**config.mk**
```make
export PLATFORM = asap7
export DESIGN_NAME = quadrature_demodulator
export DESIGN_NICKNAME = d
export VERILOG_FILES = /design/src/rtl/quadrature_demodulator_pkg.sv /design/src/rtl/quadrature_demodulator_channel.sv /design/src/rtl/quadrature_demodulator.sv
export SDC_FILE = /design/constraint.sdc
export NUM_CORES = 1
export LEC_CHECK = 0
export ABC_AREA = 1
export BUFFER_PORTS_ARGS = -buffer_cell BUFx4_ASAP7_75t_R
export CORE_MARGIN = 1
export CORE_UTILIZATION = 50
export CORNER = BC
export CTS_BUF_LIST = BUFx16f_ASAP7_75t_R
export DETAILED_ROUTE_END_ITERATION = 7
export PLACE_DENSITY_LB_ADDON = 0.12
export SLEW_MARGIN = 20
export SYNTH_ARGS = -nofsm -noshare
export SYNTH_HDL_FRONTEND = slang
export SYNTH_HIERARCHICAL = 1
export SYNTH_MINIMUM_KEEP_SIZE = 0
export SYNTH_SLANG_ARGS = --single-unit
```
**constraint.sdc**
```tcl
# times in ps, capacitances in fF
create_clock -name coreClock -period 529 [get_ports coreClock]
set_input_delay 26.45 -clock coreClock [delete_from_list [all_inputs] [get_ports coreClock]]
set_output_delay 26.45 -clock coreClock [all_outputs]
set_load 2 [all_outputs]
```
**src/rtl/quadrature_demodulator_pkg.sv**
```systemverilog
// Shared definitions for the quadrature demodulator: frequency codes, FSM states
// and I/Q reference helpers.
package quadrature_demodulator_pkg;

  localparam logic [1:0] FREQ_8MHZ = 2'd0;
  localparam logic [1:0] FREQ_4MHZ = 2'd1;
  localparam logic [1:0] FREQ_2MHZ = 2'd2;

  typedef enum logic [1:0] {
    ST_IDLE  = 2'd0,
    ST_ACCUM = 2'd1,
    ST_DONE  = 2'd2
  } state_e;

  // Terminal value of the sample divider (divide ratio minus one).
  function automatic logic [1:0] div_last(input logic [1:0] freq_code);
    logic [1:0] last;
    case (freq_code)
      FREQ_8MHZ: last = 2'd0;
      FREQ_4MHZ: last = 2'd1;
      default:   last = 2'd3;
    endcase
    return last;
  endfunction

  // Iref is -1 for phases 4-7.
  function automatic logic iref_neg(input logic [2:0] phase);
    return phase[2];
  endfunction

  // Qref is +1 for phases 2-5, -1 otherwise.
  function automatic logic qref_neg(input logic [2:0] phase);
    return ~(phase[2] ^ phase[1]);
  endfunction

endpackage

```
**src/rtl/quadrature_demodulator_channel.sv**
```systemverilog
// One demodulator arm: saturating signed accumulator with synchronous clear and
// a sticky clip flag.
module quadrature_demodulator_channel #(
  parameter int ADC_W = 12,
  parameter int ACC_W = 28
) (
  input  logic                    clk_i,
  input  logic                    rst_i,
  input  logic                    clr_i,
  input  logic                    en_i,
  input  logic                    sub_i,
  input  logic [ADC_W-1:0]        sample_i,
  output logic signed [ACC_W-1:0] acc_o,
  output logic                    clip_o
);

  localparam logic [ACC_W-1:0] MAX_POS = {1'b0, {(ACC_W-1){1'b1}}};
  localparam logic [ACC_W-1:0] MIN_NEG = {1'b1, {(ACC_W-1){1'b0}}};

  logic [ACC_W:0]   samp_ext;
  logic [ACC_W:0]   acc_ext;
  logic [ACC_W:0]   sum;
  logic [ACC_W-1:0] acc_d, acc_q;
  logic             clip_d, clip_q;

  // One guard bit: the two top bits of the sum disagree exactly on overflow.
  always_comb begin
    samp_ext = {{(ACC_W+1-ADC_W){sample_i[ADC_W-1]}}, sample_i};
    acc_ext  = {acc_q[ACC_W-1], acc_q};
    sum      = sub_i ? (acc_ext - samp_ext) : (acc_ext + samp_ext);
    acc_d    = acc_q;
    clip_d   = clip_q;
    if (clr_i) begin
      acc_d  = {ACC_W{1'b0}};
      clip_d = 1'b0;
    end else if (en_i) begin
      if (sum[ACC_W] != sum[ACC_W-1]) begin
        acc_d  = sum[ACC_W] ? MIN_NEG : MAX_POS;
        clip_d = 1'b1;
      end else begin
        acc_d  = sum[ACC_W-1:0];
      end
    end else begin
      acc_d  = acc_q;
    end
  end

  // Accumulator state.
  always_ff @(posedge clk_i or posedge rst_i) begin
    if (rst_i) begin
      acc_q  <= {ACC_W{1'b0}};
      clip_q <= 1'b0;
    end else begin
      acc_q  <= acc_d;
      clip_q <= clip_d;
    end
  end

  assign acc_o  = acc_q;
  assign clip_o = clip_q;

endmodule

```
**src/rtl/quadrature_demodulator.sv**
```systemverilog
// Quadrature demodulator: samples echo data inside the DEMOD_ON window, mixes it
// with square-wave I/Q references and hands one result per pulse to the host.
module quadrature_demodulator
  import quadrature_demodulator_pkg::*;
#(
  parameter int ADC_W = 12,
  parameter int ACC_W = 28,
  parameter int CNT_W = 16
) (
  input  logic                    coreClock,
  input  logic                    RESET,
  input  logic                    ENABLE,
  input  logic [1:0]              freq,
  input  logic                    DEMOD_ON,
  input  logic                    RETRANSMIT,
  input  logic [ADC_W-1:0]        ADC_DATA,
  input  logic                    OUT_READY,
  output logic                    OUT_VALID,
  output logic signed [ACC_W-1:0] I_SUM,
  output logic signed [ACC_W-1:0] Q_SUM,
  output logic [CNT_W-1:0]        SAMPLE_COUNT,
  output logic                    SAT,
  output logic                    OVERRUN
);

  state_e             state_q;
  logic               demod_on_q;
  logic [1:0]         div_d, div_q;
  logic [2:0]         phase_d, phase_q;
  logic               samp_vld_q;
  logic [ADC_W-1:0]   samp_q;
  logic [2:0]         samp_ph_q;
  logic [CNT_W-1:0]   cnt_d, cnt_q;
  logic               out_valid_q, sat_q, overrun_q;
  logic [ACC_W-1:0]   i_sum_q, q_sum_q;
  logic [CNT_W-1:0]   cnt_out_q;

  logic               rise, strobe, start, take, acc_en, latch;
  logic [1:0]         div_eff;
  logic [2:0]         phase_eff;
  logic signed [ACC_W-1:0] acc_i, acc_q;
  logic               clip_i, clip_q;

  // Window edge, sample strobe, phase tracking and sample count.
  always_comb begin
    rise      = DEMOD_ON & ~demod_on_q;
    div_eff   = rise ? 2'd0 : div_q;
    phase_eff = rise ? 3'd0 : phase_q;
    strobe    = DEMOD_ON & (div_eff == 2'd0);
    start     = ENABLE & rise & (state_q == ST_IDLE);
    take      = ENABLE & strobe & (start | (state_q == ST_ACCUM));
    acc_en    = ENABLE & samp_vld_q;
    latch     = ENABLE & RETRANSMIT & (state_q == ST_DONE);
    div_d     = (div_eff == div_last(freq)) ? 2'd0 : (div_eff + 2'd1);
    phase_d   = strobe ? (phase_eff + 3'd1) : phase_eff;
    if (start) begin
      cnt_d = {CNT_W{1'b0}};
    end else if (acc_en && (cnt_q != {CNT_W{1'b1}})) begin
      cnt_d = cnt_q + {{(CNT_W-1){1'b0}}, 1'b1};
    end else begin
      cnt_d = cnt_q;
    end
  end

  // Sampling pipeline stage and timing registers.
  always_ff @(posedge coreClock or posedge RESET) begin
    if (RESET) begin
      demod_on_q <= 1'b0;
      div_q      <= 2'd0;
      phase_q    <= 3'd0;
      samp_vld_q <= 1'b0;
      samp_q     <= {ADC_W{1'b0}};
      samp_ph_q  <= 3'd0;
      cnt_q      <= {CNT_W{1'b0}};
    end else begin
      demod_on_q <= DEMOD_ON;
      div_q      <= div_d;
      phase_q    <= phase_d;
      samp_vld_q <= take;
      samp_q     <= take ? ADC_DATA : samp_q;
      samp_ph_q  <= take ? phase_eff : samp_ph_q;
      cnt_q      <= cnt_d;
    end
  end

  quadrature_demodulator_channel #(.ADC_W(ADC_W), .ACC_W(ACC_W)) u_chan_i (
    .clk_i    (coreClock),
    .rst_i    (RESET),
    .clr_i    (start),
    .en_i     (acc_en),
    .sub_i    (iref_neg(samp_ph_q)),
    .sample_i (samp_q),
    .acc_o    (acc_i),
    .clip_o   (clip_i)
  );

  quadrature_demodulator_channel #(.ADC_W(ADC_W), .ACC_W(ACC_W)) u_chan_q (
    .clk_i    (coreClock),
    .rst_i    (RESET),
    .clr_i    (start),
    .en_i     (acc_en),
    .sub_i    (qref_neg(samp_ph_q)),
    .sample_i (samp_q),
    .acc_o    (acc_q),
    .clip_o   (clip_q)
  );

  // Pulse FSM with the result/handshake registers it drives.
  always_ff @(posedge coreClock or posedge RESET) begin
    if (RESET) begin
      state_q     <= ST_IDLE;
      out_valid_q <= 1'b0;
      i_sum_q     <= {ACC_W{1'b0}};
      q_sum_q     <= {ACC_W{1'b0}};
      cnt_out_q   <= {CNT_W{1'b0}};
      sat_q       <= 1'b0;
      overrun_q   <= 1'b0;
    end else begin
      // A consumer taking the old result frees the slot for a same-cycle latch.
      if (latch) begin
        if (!out_valid_q || OUT_READY) begin
          out_valid_q <= 1'b1;
          i_sum_q     <= acc_i;
          q_sum_q     <= acc_q;
          cnt_out_q   <= cnt_q;
          sat_q       <= clip_i | clip_q;
        end else begin
          overrun_q   <= 1'b1;
        end
      end else if (out_valid_q && OUT_READY) begin
        out_valid_q <= 1'b0;
      end else begin
        out_valid_q <= out_valid_q;
      end

      if (!ENABLE) begin
        state_q <= ST_IDLE;
      end else begin
        case (state_q)
          ST_IDLE:  state_q <= rise ? ST_ACCUM : ST_IDLE;
          ST_ACCUM: state_q <= DEMOD_ON ? ST_ACCUM : ST_DONE;
          ST_DONE:  state_q <= RETRANSMIT ? ST_IDLE : ST_DONE;
          default:  state_q <= ST_IDLE;
        endcase
      end
    end
  end

  assign OUT_VALID    = out_valid_q;
  assign I_SUM        = i_sum_q;
  assign Q_SUM        = q_sum_q;
  assign SAMPLE_COUNT = cnt_out_q;
  assign SAT          = sat_q;
  assign OVERRUN      = overrun_q;

endmodule
```
==> reports/summary.log, run 1 <==
[clock_network] Root Buffer BUFx16f
[setup_path] RR Startpoint samp_ph_q[2]
[clock_network] number of buffers on the longest clock path 2
[clock_network] Post-CTS Setup Repair Bufs 0
[yosys] cell with the most instances after synthesis INVx1
[floorplan] height of the chip 21.9 µm
[detailed_routing] total number of vias 13200
[yosys] number of flip-flops and latches in the synthesized netlist 172
[yosys] sequential fraction of the synthesis area 32.8%
[floorplan] IO Pins 95
[global_routing] total global routing track utilization 9.80%
[placed_design] count of input and output buffers 94
[clock_network] CTS tree done
[sta] period utilisation layout 89.0%
[floorplan] die footprint 481 µm²
[setup_path] most common cell type on the critical path INVx1
[yosys] share of flip-flops with an asynchronous set or reset after synthesis 100%
[floorplan] area of the core 392 µm²
[placed_design] post-detailed-placement half-perimeter wirelength 2.92 mm
[yosys] library cell with the largest summed area after synthesis DFFASRHQNx1
[detailed_routing] Via density 6.59
[cells_and_area] Final Net Count 1871
[yosys] average cell area after synthesis 0.125 µm²
[placed_design] Setup Slack @ Placement 64.4 ps
[setup_path] cell with the largest stage delay on the worst path NAND2x2
[clock_network] clock insertion delay at the later pin of the skew report 51 ps
[cells_and_area] fraction of layout instances using a drive strength above 1 22.6%
[yosys] ys flop type DFFASRHQNx1
[sta] total negative setup slack 0 ps
[yosys] number of distinct library cells after synthesis 33
[setup_path] crit-path max cell delay 48 ps
[sta] Fmax achieved 2.12 GHz
[sta] slew at the pin with the worst max-slew slack 198 ps
[sta] Hold Violations, Final 0
[clock_network] post_cts resized 0
[cells_and_area] # fillers 2219
[detailed_routing] Routed wire per std cell 1.88 µm
[clock_network] H-tree depth 4
[setup_path] setup slack on the worst flop-to-flop path 58 ps
[min_path] Hold Crit Class primary input to register
[sta] final worst clock skew 5.77 ps
[global_routing] global-route wire length before repair 6.15 mm
[yosys] total number of yosys warnings 34
[setup_path] critical path startpoint category register
[yosys] cells after synthesis 1586
[cells_and_area] antenna diode count 0
[floorplan] initial core utilization 50.7%
[floorplan] row count 73
[yosys] top cell type's share of synthesized area 32.8%
[yosys] post-synthesis instance area 199 µm²
[detailed_routing] DRC marker count from the first detailed-route iteration 186
[clock_network] TritonCTS buffer count 17
[setup_path] maximum fanout along the worst path 32
[cells_and_area] Cell Count, Final, Fillers Out 2006
[floorplan] overall die width 21.9 µm
[setup_path] Worst Setup Path Type register to register
[placed_design] Routability Congestion 0.589
[placed_design] Post-Place Cells 1966
[sta] min Tclk post-route 471 ps
[yosys] Synth area leaders DFFASRHQNx1 33%, NOR2x1 10%, XOR2x2 9.3%
[setup_path] Worst setup EP type register
[setup_path] Register-to-Register Path Depth 20
[min_path] Worst Hold Depth 3
[run] Max-cap violations 0
[detailed_routing] Pre-Repair DR Iteration Count 5
[detailed_routing] remaining number of nets flagged by the antenna check after routing 0
[min_path] start point of the worst hold path ADC_DATA[6]
[sta] unrepaired setup endpoints after global routing no
[cells_and_area] relative area change from synthesis to final layout 14.2%
[min_path] hold path endpoint samp_q[6]
[sta] Max Transition Viols Final 0
[status] outcome finished clean
[clock_network] Clock Sink Count 172
[detailed_routing] total wirelength of the detailed-routed design 3.78 mm
[detailed_routing] residual DRC count 0
[global_routing] Remaining Overflow, GRT 0
[global_routing] via count of the first global-routing pass 12200
[setup_path] capture point of the worst reg-to-reg path u_chan_i/acc_o[6]
[yosys] list of most frequent post-synthesis cells 297 x INVx1, 228 x NOR2x1, 172 x DFFASRHQNx1
[sta] normalized max-slew margin 38.2%
[sta] Setup-failing EPs final 0
[setup_path] data required time of the critical path 562 ps
[setup_path] Crit path arrival time 504 ps
[setup_path] CP cell instances INVx1 -> INVx2 -> OAI21x1 -> NAND3x2 -> NAND2x2 -> XOR2x2 -> INVx1 -> NOR2x1 -> INVx1 -> OA21x2 -> OAI21x1 -> INVx1 -> OAI21x1 -> INVx1 -> FAx1 -> AND2x2 -> NAND2x1 -> BUFx3 -> OA21x2 -> OAI21x1
[global_routing] largest net degree at the start of global routing 64
[clock_network] clock slew seen by the registers of the worst setup and hold paths 11 ps
[sta] final worst slack 58.2 ps
==> final cells by class <==
cell class | instances | area (µm²) | area share [%]
clock inverters | 15 | 4.02 | 1.77
multi-input cells | 1067 | 116 | 50.9
inverters | 300 | 13.2 | 5.81
clock buffers | 17 | 5.45 | 2.40
well taps | 146 | 4.26 | 1.88
flip-flops and latches | 172 | 65.2 | 28.7
tie cells | 172 | 7.52 | 3.31
repair buffers | 117 | 11.7 | 5.16
==> state kept, by name (all words and copies together), names as in the netlist, 2 cells and up <==
signal / cells
samp_q: 12
div_q: 2
samp_ph_q: 2
I_SUM: 28
SAMPLE_COUNT: 16
Q_SUM: 28
phase_q: 3
cnt_q: 16
u_chan_i/acc_o: 28
state_q: 2
u_chan_q/acc_o: 28
==> how the worst max path moves through the flow <==
stage,start,to,slack [ps],depth (start not counted)
6_report,samp_ph_q[2],u_chan_i/acc_o[6],58,20
5_1_grt,samp_ph_q[2],u_chan_i/acc_o[11],38,20
4_1_cts,samp_ph_q[2],u_chan_i/acc_o[15],61,20
3_5_place_dp,samp_ph_q[2],u_chan_i/acc_o[10],64,20
3_3_place_gp,samp_ph_q[2],u_chan_i/acc_o[8],71,20
2_1_floorplan,samp_q[0],u_chan_i/acc_o[10],114,20
==> per-stage QoR <==
stage / cell area [µm²] / utilization [%] / hold WS [ps]
2_1_floorplan: 206 / - / 16.5
3_3_place_gp: 217 / 55.4 / 34.3
3_5_place_dp: 217 / 55.4 / 34.4
4_1_cts: 227 / 58.0 / 0.0288
5_1_grt: 227 / 58.0 / 4.44
6_report: 227 / 58.0 / 5.59
==> placed cells by master (no fill, tap or decap), types with 28 or more instances in the layout <==
master       Yosys  routed
INVx1          297     296
NOR2x1         228     227
DFFASRHQNx1    172     172
TIEHIx1          3     172
NAND2x1        169     169
OAI21x1        138     138
XOR2x2         115     115
AO21x1         106     106
BUFx4            0      94
AOI21x1         93      93
OA21x2          87      87
AND2x2          28      28
==> critical path, delay by kind of cell (launching register included) <==
kind / cells / cell delay (ps)
buffers and inverters: 7 / 133
and+or+nand+nor: 5 / 103
AOI/OAI and AO/OA: 6 / 82
DFF: 1 / 44
xor gates and xnor gates: 1 / 43
adders and majority gates: 1 / 33
==> cell families after synthesis <==
| family | share of synthesized area [%] |
|---|---|
| simple gates | 24.1 |
| fa+ha+maj | 0.411 |
| buf+inv | 8.95 |
| flops | 32.8 |
| xor+xnor | 10.4 |
| other cells | 0.0660 |
| compound gates | 23.2 |
==> routing by layer <==
metal	up-vias	routed length (µm)	global-route usage (%)
M2	7386	1680	25.2
M6	0	0	0
M4	57	256	2.00
M3	527	1780	18.8
M1	5255	-	-
M7	-	0	0
M5	0	62	2.06
==> repair_timing <==
| action | in CTS | in global routing |
|---|---|---|
| endpoints found under the setup margin | 0 | 0 |
| hold endpoints to repair | 22 | 0 |
| hold buffers | 8 | 0 |
Power of run 1 is not shown: default switching activity piles up to over one toggle a cycle in this logic, so the estimate is an artifact.
==> run 2: changes to the inputs <==
- BUFFER_PORTS_ARGS: -buffer_cell BUFx4_ASAP7_75t_R -> -buffer_cell BUFx2_ASAP7_75t_R
==> reports/summary.log, run 2 (synthesis gave the netlist of run 1 again) <==
[status] outcome finished clean
[cells_and_area] antenna diode count 0 [unchanged]
[sta] final worst clock skew 6.45 ps [+0.685 ps]
[detailed_routing] DRC marker count from the first detailed-route iteration 221 [+19%]
[detailed_routing] total wirelength of the detailed-routed design 3.82 mm [+1.0%]
[global_routing] Remaining Overflow, GRT 0 [unchanged]
[floorplan] overall die width 21.9 µm [unchanged]
[sta] Max Transition Viols Final 0 [unchanged]
[clock_network] CTS tree done
[setup_path] maximum fanout along the worst path 32 [unchanged]
[global_routing] total global routing track utilization 9.89% [+0.085 points]
[cells_and_area] relative area change from synthesis to final layout 13.2%
[clock_network] clock slew seen by the registers of the worst setup and hold paths 11 ps [about the same]
[floorplan] area of the core 392 µm² [unchanged]
[detailed_routing] Pre-Repair DR Iteration Count 4 [-1]
[cells_and_area] Final Net Count 1881 [+0.53%]
[setup_path] Worst Setup Path Type register to register
[sta] normalized max-slew margin 36.4% [-1.7 points]
[setup_path] Register-to-Register Path Depth 20 [unchanged]
[min_path] Hold Crit Class primary input to register
[floorplan] initial core utilization 50.7% [unchanged]
[global_routing] global-route wire length before repair 6.21 mm [+0.96%]
[floorplan] die footprint 481 µm² [unchanged]
[floorplan] IO Pins 95 [unchanged]
[clock_network] clock insertion delay at the later pin of the skew report 51 ps [about the same]
[min_path] Worst Hold Depth 4 [+1]
[sta] Fmax achieved 2.09 GHz [-1.4%]
[sta] slew at the pin with the worst max-slew slack 203 ps [+5.54 ps]
[sta] Hold Violations, Final 0 [unchanged]
[clock_network] H-tree depth 4 [unchanged]
[clock_network] Root Buffer BUFx16f
[sta] total negative setup slack 0 ps [unchanged]
[clock_network] Clock Sink Count 172 [unchanged]
[detailed_routing] Via density 6.63 [+0.57%]
[floorplan] row count 73 [unchanged]
[cells_and_area] most frequent standard cell in the layout excluding fill and tap cells INVx1
[detailed_routing] residual DRC count 0 [unchanged]
[floorplan] height of the chip 21.9 µm [unchanged]
[detailed_routing] routed length on M4 250 µm [-2.3%]
[cells_and_area] leading cell types in the layout, fill and taps excluded 296 x INVx1, 227 x NOR2x1, 172 x DFFASRHQNx1, 172 x TIEHIx1, 169 x NAND2x1
[placed_design] Routability Congestion 0.583 [-1.1%]
[global_routing] via count of the first global-routing pass 12400 [+1.5%]
[setup_path] Crit path arrival time 512 ps [+7 ps]
[placed_design] count of input and output buffers 94 [unchanged]
[detailed_routing] M3 Routed Length 1.81 mm [+1.9%]
[placed_design] post-detailed-placement half-perimeter wirelength 2.94 mm [+0.41%]
[detailed_routing] wire length the detailed router placed on M2 1.69 mm [+0.30%]
[detailed_routing] total number of vias 13400 [+1.1%]
[detailed_routing] Routed wire per std cell 1.89 µm [+0.50%]
[sta] Setup-failing EPs final 0 [unchanged]
[clock_network] Post-CTS Setup Repair Bufs 0 [unchanged]
[sta] unrepaired setup endpoints after global routing no
[sta] min Tclk post-route 478 ps [+6.77 ps]
[clock_network] TritonCTS buffer count 17 [unchanged]
[sta] period utilisation layout 90.3% [+1.3 points]
[run] Max-cap violations 0 [unchanged]
[clock_network] number of buffers on the longest clock path 2 [unchanged]
[setup_path] Worst setup EP type register
[cells_and_area] fraction of layout instances using a drive strength above 1 23.0% [+0.41 points]
[setup_path] critical path startpoint category register
[detailed_routing] remaining number of nets flagged by the antenna check after routing 0 [unchanged]
[global_routing] largest net degree at the start of global routing 72 [+13%]
[setup_path] data required time of the critical path 563 ps [about the same]
## run 2: worst max-delay path, cell delays in order, from the launching register on
cell and delay (ps):
DFFASRHQNx1 44, INVx1 40, INVx2 26, OAI21x1 19
NAND3x2 13, NAND2x2 49, XOR2x2 43, INVx1 14
NOR2x1 13, INVx1 8, OA21x2 17, OAI21x1 8
INVx1 9, OAI21x1 13, INVx1 13, FAx1 34
AND2x2 21, NAND2x1 9, BUFx3 25, OA21x2 20
OAI21x1 6
## run 2: metrics by stage
| step | utilization, % | instances | cell area, µm² | setup WS, ps | hold slack (ps) |
|---|---|---|---|---|---|
| after floorplan | - | 1755 | 206 | 114 | 16.5 |
| final | 57.4 | 2016 | 225 | 51.4 | 7.46 |
| after detailed placement | 54.6 | 1963 | 214 | 63.4 | 30.5 |
| after CTS | 57.3 | 2013 | 224 | 60.0 | 2.51 |
| after global placement | 54.6 | 1963 | 214 | 68.4 | 30.4 |
| after global routing | 57.4 | 2016 | 225 | 35.4 | 3.86 |
## run 2: path summary, 6_finish.rpt
check | slack [ps] | to | startpoint
max | 51 | u_chan_i/acc_o[7] | samp_ph_q[2]
min | 7 | state_q[1] | RETRANSMIT
max reg2reg | 51 | u_chan_i/acc_o[7] | samp_ph_q[2]
min reg2reg | 43 | SAT | SAT
max in group asynchronous | 413 | OVERRUN | RESET
min in group asynchronous | 10 | SAMPLE_COUNT[0] | RESET
## run 2: final cells by class
cell class	count	area, µm²
Timing Repair Buffer	127	10.2
Multi-Input combinational cell	1067	116
Tie cell	172	7.52
Inverter	300	13.2
Sequential cell	172	65.2
Fill cell	2244	167
Tap cell	146	4.26
Clock inverter	15	3.51
Clock buffer	17	5.45
## run 2: layer usage
metal  up-vias  global-route usage (%)  share of wire [%]
M1        5275                       -                  -
M5           0                    2.15                1.8
M3         533                    19.1                 47
M6           0                       0                  0
M7           -                       0                  0
M4          61                    2.02                6.5
M2        7498                    25.2                 44
## run 2: repair_timing
| item | 4_1_cts | 5_1_grt |
|---|---|---|
| endpoints found under the hold margin | 16 | 5 |
| resized for setup | 0 | 0 |
| hold buffers | 18 | 1 |
Power of run 2 is left out for the same reason.
==> run 3: changes to the inputs <==
- CAP_MARGIN: unset -> 0
- PLACE_DENSITY: unset -> 0.76
- PLACE_DENSITY_LB_ADDON: 0.12 -> unset
==> reports/summary.log, run 3 (synthesis gave the netlist of run 1 again) <==
[setup_path] Register-to-Register Path Depth 20 [unchanged]
[cells_and_area] footprint of the multi-input gates 116 µm² [unchanged]
[setup_path] CP cell instances XNOR2x2 -> INVx2 -> OAI21x1 -> NAND3x2 -> NAND2x2 -> XOR2x2 -> INVx1 -> NOR2x1 -> INVx1 -> OA21x2 -> OAI21x1 -> INVx1 -> OAI21x1 -> INVx1 -> FAx1 -> AND2x2 -> NAND2x1 -> BUFx3 -> OA21x2 -> OAI21x1
[setup_path] crit-path max cell delay 46 ps [-3 ps]
[detailed_routing] total wirelength of the detailed-routed design 3.71 mm [-2.9%]
[sta] Setup-failing EPs final 0 [unchanged]
[clock_network] CTS tree done
[setup_path] Worst setup EP type register
[floorplan] die footprint 481 µm² [unchanged]
[detailed_routing] residual DRC count 0 [unchanged]
[cells_and_area] antenna diode count 0 [unchanged]
[global_routing] Remaining Overflow, GRT 0 [unchanged]
[sta] unrepaired setup endpoints after global routing no
[sta] period utilisation layout 90.5% [+0.19 points]
[floorplan] height of the chip 21.9 µm [unchanged]
[placed_design] Routability Congestion 0.580 [-0.45%]
[setup_path] RR Startpoint samp_ph_q[1]
[sta] slew at the pin with the worst max-slew slack 193 ps [-10.4 ps]
[clock_network] Clock Sink Count 172 [unchanged]
[placed_design] post-detailed-placement half-perimeter wirelength 2.88 mm [-1.8%]
[cells_and_area] Final Net Count 1881 [unchanged]
[detailed_routing] Routed wire per std cell 1.84 µm [-2.9%]
[setup_path] critical path startpoint category register
[min_path] Hold Crit Class primary input to register
[setup_path] maximum fanout along the worst path 26 [-19%]
[detailed_routing] remaining number of nets flagged by the antenna check after routing 0 [unchanged]
[floorplan] IO Pins 95 [unchanged]
[cells_and_area] fraction of layout instances using a drive strength above 1 23.0% [-0.041 points]
[clock_network] number of buffers on the longest clock path 2 [unchanged]
[sta] normalized max-slew margin 39.7% [+3.2 points]
[clock_network] post_cts resized 0 [unchanged]
[detailed_routing] Pre-Repair DR Iteration Count 6 [+2]
[sta] min Tclk post-route 479 ps [+0.987 ps]
[cells_and_area] leading cell types in the layout, fill and taps excluded 296 x INVx1, 227 x NOR2x1, 172 x DFFASRHQNx1, 172 x TIEHIx1, 169 x NAND2x1
[setup_path] Crit path arrival time 518 ps [+7 ps]
[clock_network] TritonCTS buffer count 17 [unchanged]
[detailed_routing] Via density 6.64 [+0.14%]
[cells_and_area] sequential cell area 65.2 µm² [unchanged]
[sta] total negative setup slack 0 ps [unchanged]
[setup_path] cell with the largest stage delay on the worst path DFFASRHQNx1
[sta] Max Transition Viols Final 0 [unchanged]
[floorplan] area of the core 392 µm² [unchanged]
[cells_and_area] most frequent standard cell in the layout excluding fill and tap cells INVx1
[clock_network] clock insertion delay at the later pin of the skew report 49 ps [-2 ps]
[sta] Hold Violations, Final 0 [unchanged]
[placed_design] count of input and output buffers 94 [unchanged]
[cells_and_area] # fillers 2035 [-9.3%]
[setup_path] setup slack on the worst flop-to-flop path 50 ps [about the same]
[global_routing] global-route wire length before repair 6.07 mm [-2.2%]
[detailed_routing] total number of vias 13400 [+0.090%]
[sta] final worst clock skew 5.47 ps [-0.981 ps]
[floorplan] overall die width 21.9 µm [unchanged]
[clock_network] clock slew seen by the registers of the worst setup and hold paths 11 ps [about the same]
[global_routing] via count of the first global-routing pass 12400 [-0.016%]
[status] outcome finished clean
[min_path] hold path endpoint state_q[1]
[min_path] Worst Hold Depth 4 [unchanged]
[setup_path] capture point of the worst reg-to-reg path u_chan_q/acc_o[18]
[run] Max-cap violations 0 [unchanged]
[sta] Fmax achieved 2.09 GHz [-0.21%]
[setup_path] data required time of the critical path 569 ps [+6 ps]
[detailed_routing] DRC marker count from the first detailed-route iteration 242 [+9.5%]
[cells_and_area] relative area change from synthesis to final layout 12.0%
[floorplan] initial core utilization 50.7% [unchanged]
[floorplan] row count 73 [unchanged]
[clock_network] Post-CTS Setup Repair Bufs 0 [unchanged]
[clock_network] Root Buffer BUFx16f
[global_routing] largest net degree at the start of global routing 65 [-9.7%]
[global_routing] total global routing track utilization 9.60% [-0.29 points]
[setup_path] Worst Setup Path Type register to register
[clock_network] H-tree depth 4 [unchanged]
[min_path] start point of the worst hold path RETRANSMIT
-- run 3: cell types whose count changed in the layout (fill, tap and decap cells not counted) --
cell          change
INVx5             +1
INVx2             +3
CKINVDCx5p33      -3
BUFx3             +3
CKINVDCx8         -2
BUFx16f           -1
INVx4             -2
BUFx2             -1
CKINVDCx6p67      -2
INVx3             +4
BUFx12f           -1
-- run 3: through the flow --
stage               hold slack (ps)  std cells  cell area [µm²]  utilization [%]  setup slack (ps)
floorplan                      16.5       1755              206                -               114
global placement               30.3       1966              214             54.7              68.2
detailed placement             30.5       1966              214             54.7              61.5
CTS                            2.61       2015              223             56.8              57.3
global route                   2.54       2015              223             56.8              26.8
finish                         6.52       2015              223             56.8              50.4
-- run 3: how the worst max path moves through the flow --
stage | from | end | cells after the start
2_1_floorplan | samp_q[0] | u_chan_i/acc_o[10] | 20
3_3_place_gp | samp_q[1] | u_chan_q/acc_o[15] | 21
3_5_place_dp | samp_q[1] | u_chan_i/acc_o[10] | 20
4_1_cts | samp_q[1] | u_chan_i/acc_o[8] | 20
5_1_grt | samp_q[1] | u_chan_q/acc_o[18] | 21
6_report | samp_ph_q[1] | u_chan_q/acc_o[18] | 20
-- run 3: what timing repair did --
item / 4_1_cts / 5_1_grt
setup endpoints to repair: 0 / 0
hold buffers: 18 / 0
hold endpoints to repair: 16 / 0
-- run 3: critical path: cells and delay by family (launching register included) --
family / cells / cell delay [ps]
buf+inv: 6 / 93
fa+ha+maj: 1 / 28
compound gates: 6 / 87
flops: 1 / 46
xor+xnor: 2 / 81
simple gates: 5 / 115
-- run 3: cell type report --
class | instances | share of cell area, %
clock buffers | 17 | 2.45
clock inverters | 14 | 0.720
flip-flops and latches | 172 | 29.3
repair buffers | 127 | 4.39
inverters | 300 | 5.93
tie cells | 172 | 3.38
multi-input cells | 1067 | 51.9
well taps | 146 | 1.91
-- run 3: per-layer routing --
| layer | routed length [µm] | track usage, % | up-vias |
|---|---|---|---|
| M4 | 312 | 2.42 | 66 |
| M3 | 1810 | 19.0 | 625 |
| M5 | 54 | 1.83 | 0 |
| M1 | - | - | 5274 |
| M2 | 1530 | 23.7 | 7414 |
| M7 | 0 | 0 | - |
| M6 | 0 | 0 | 0 |
Power of run 3 is left out for the same reason.
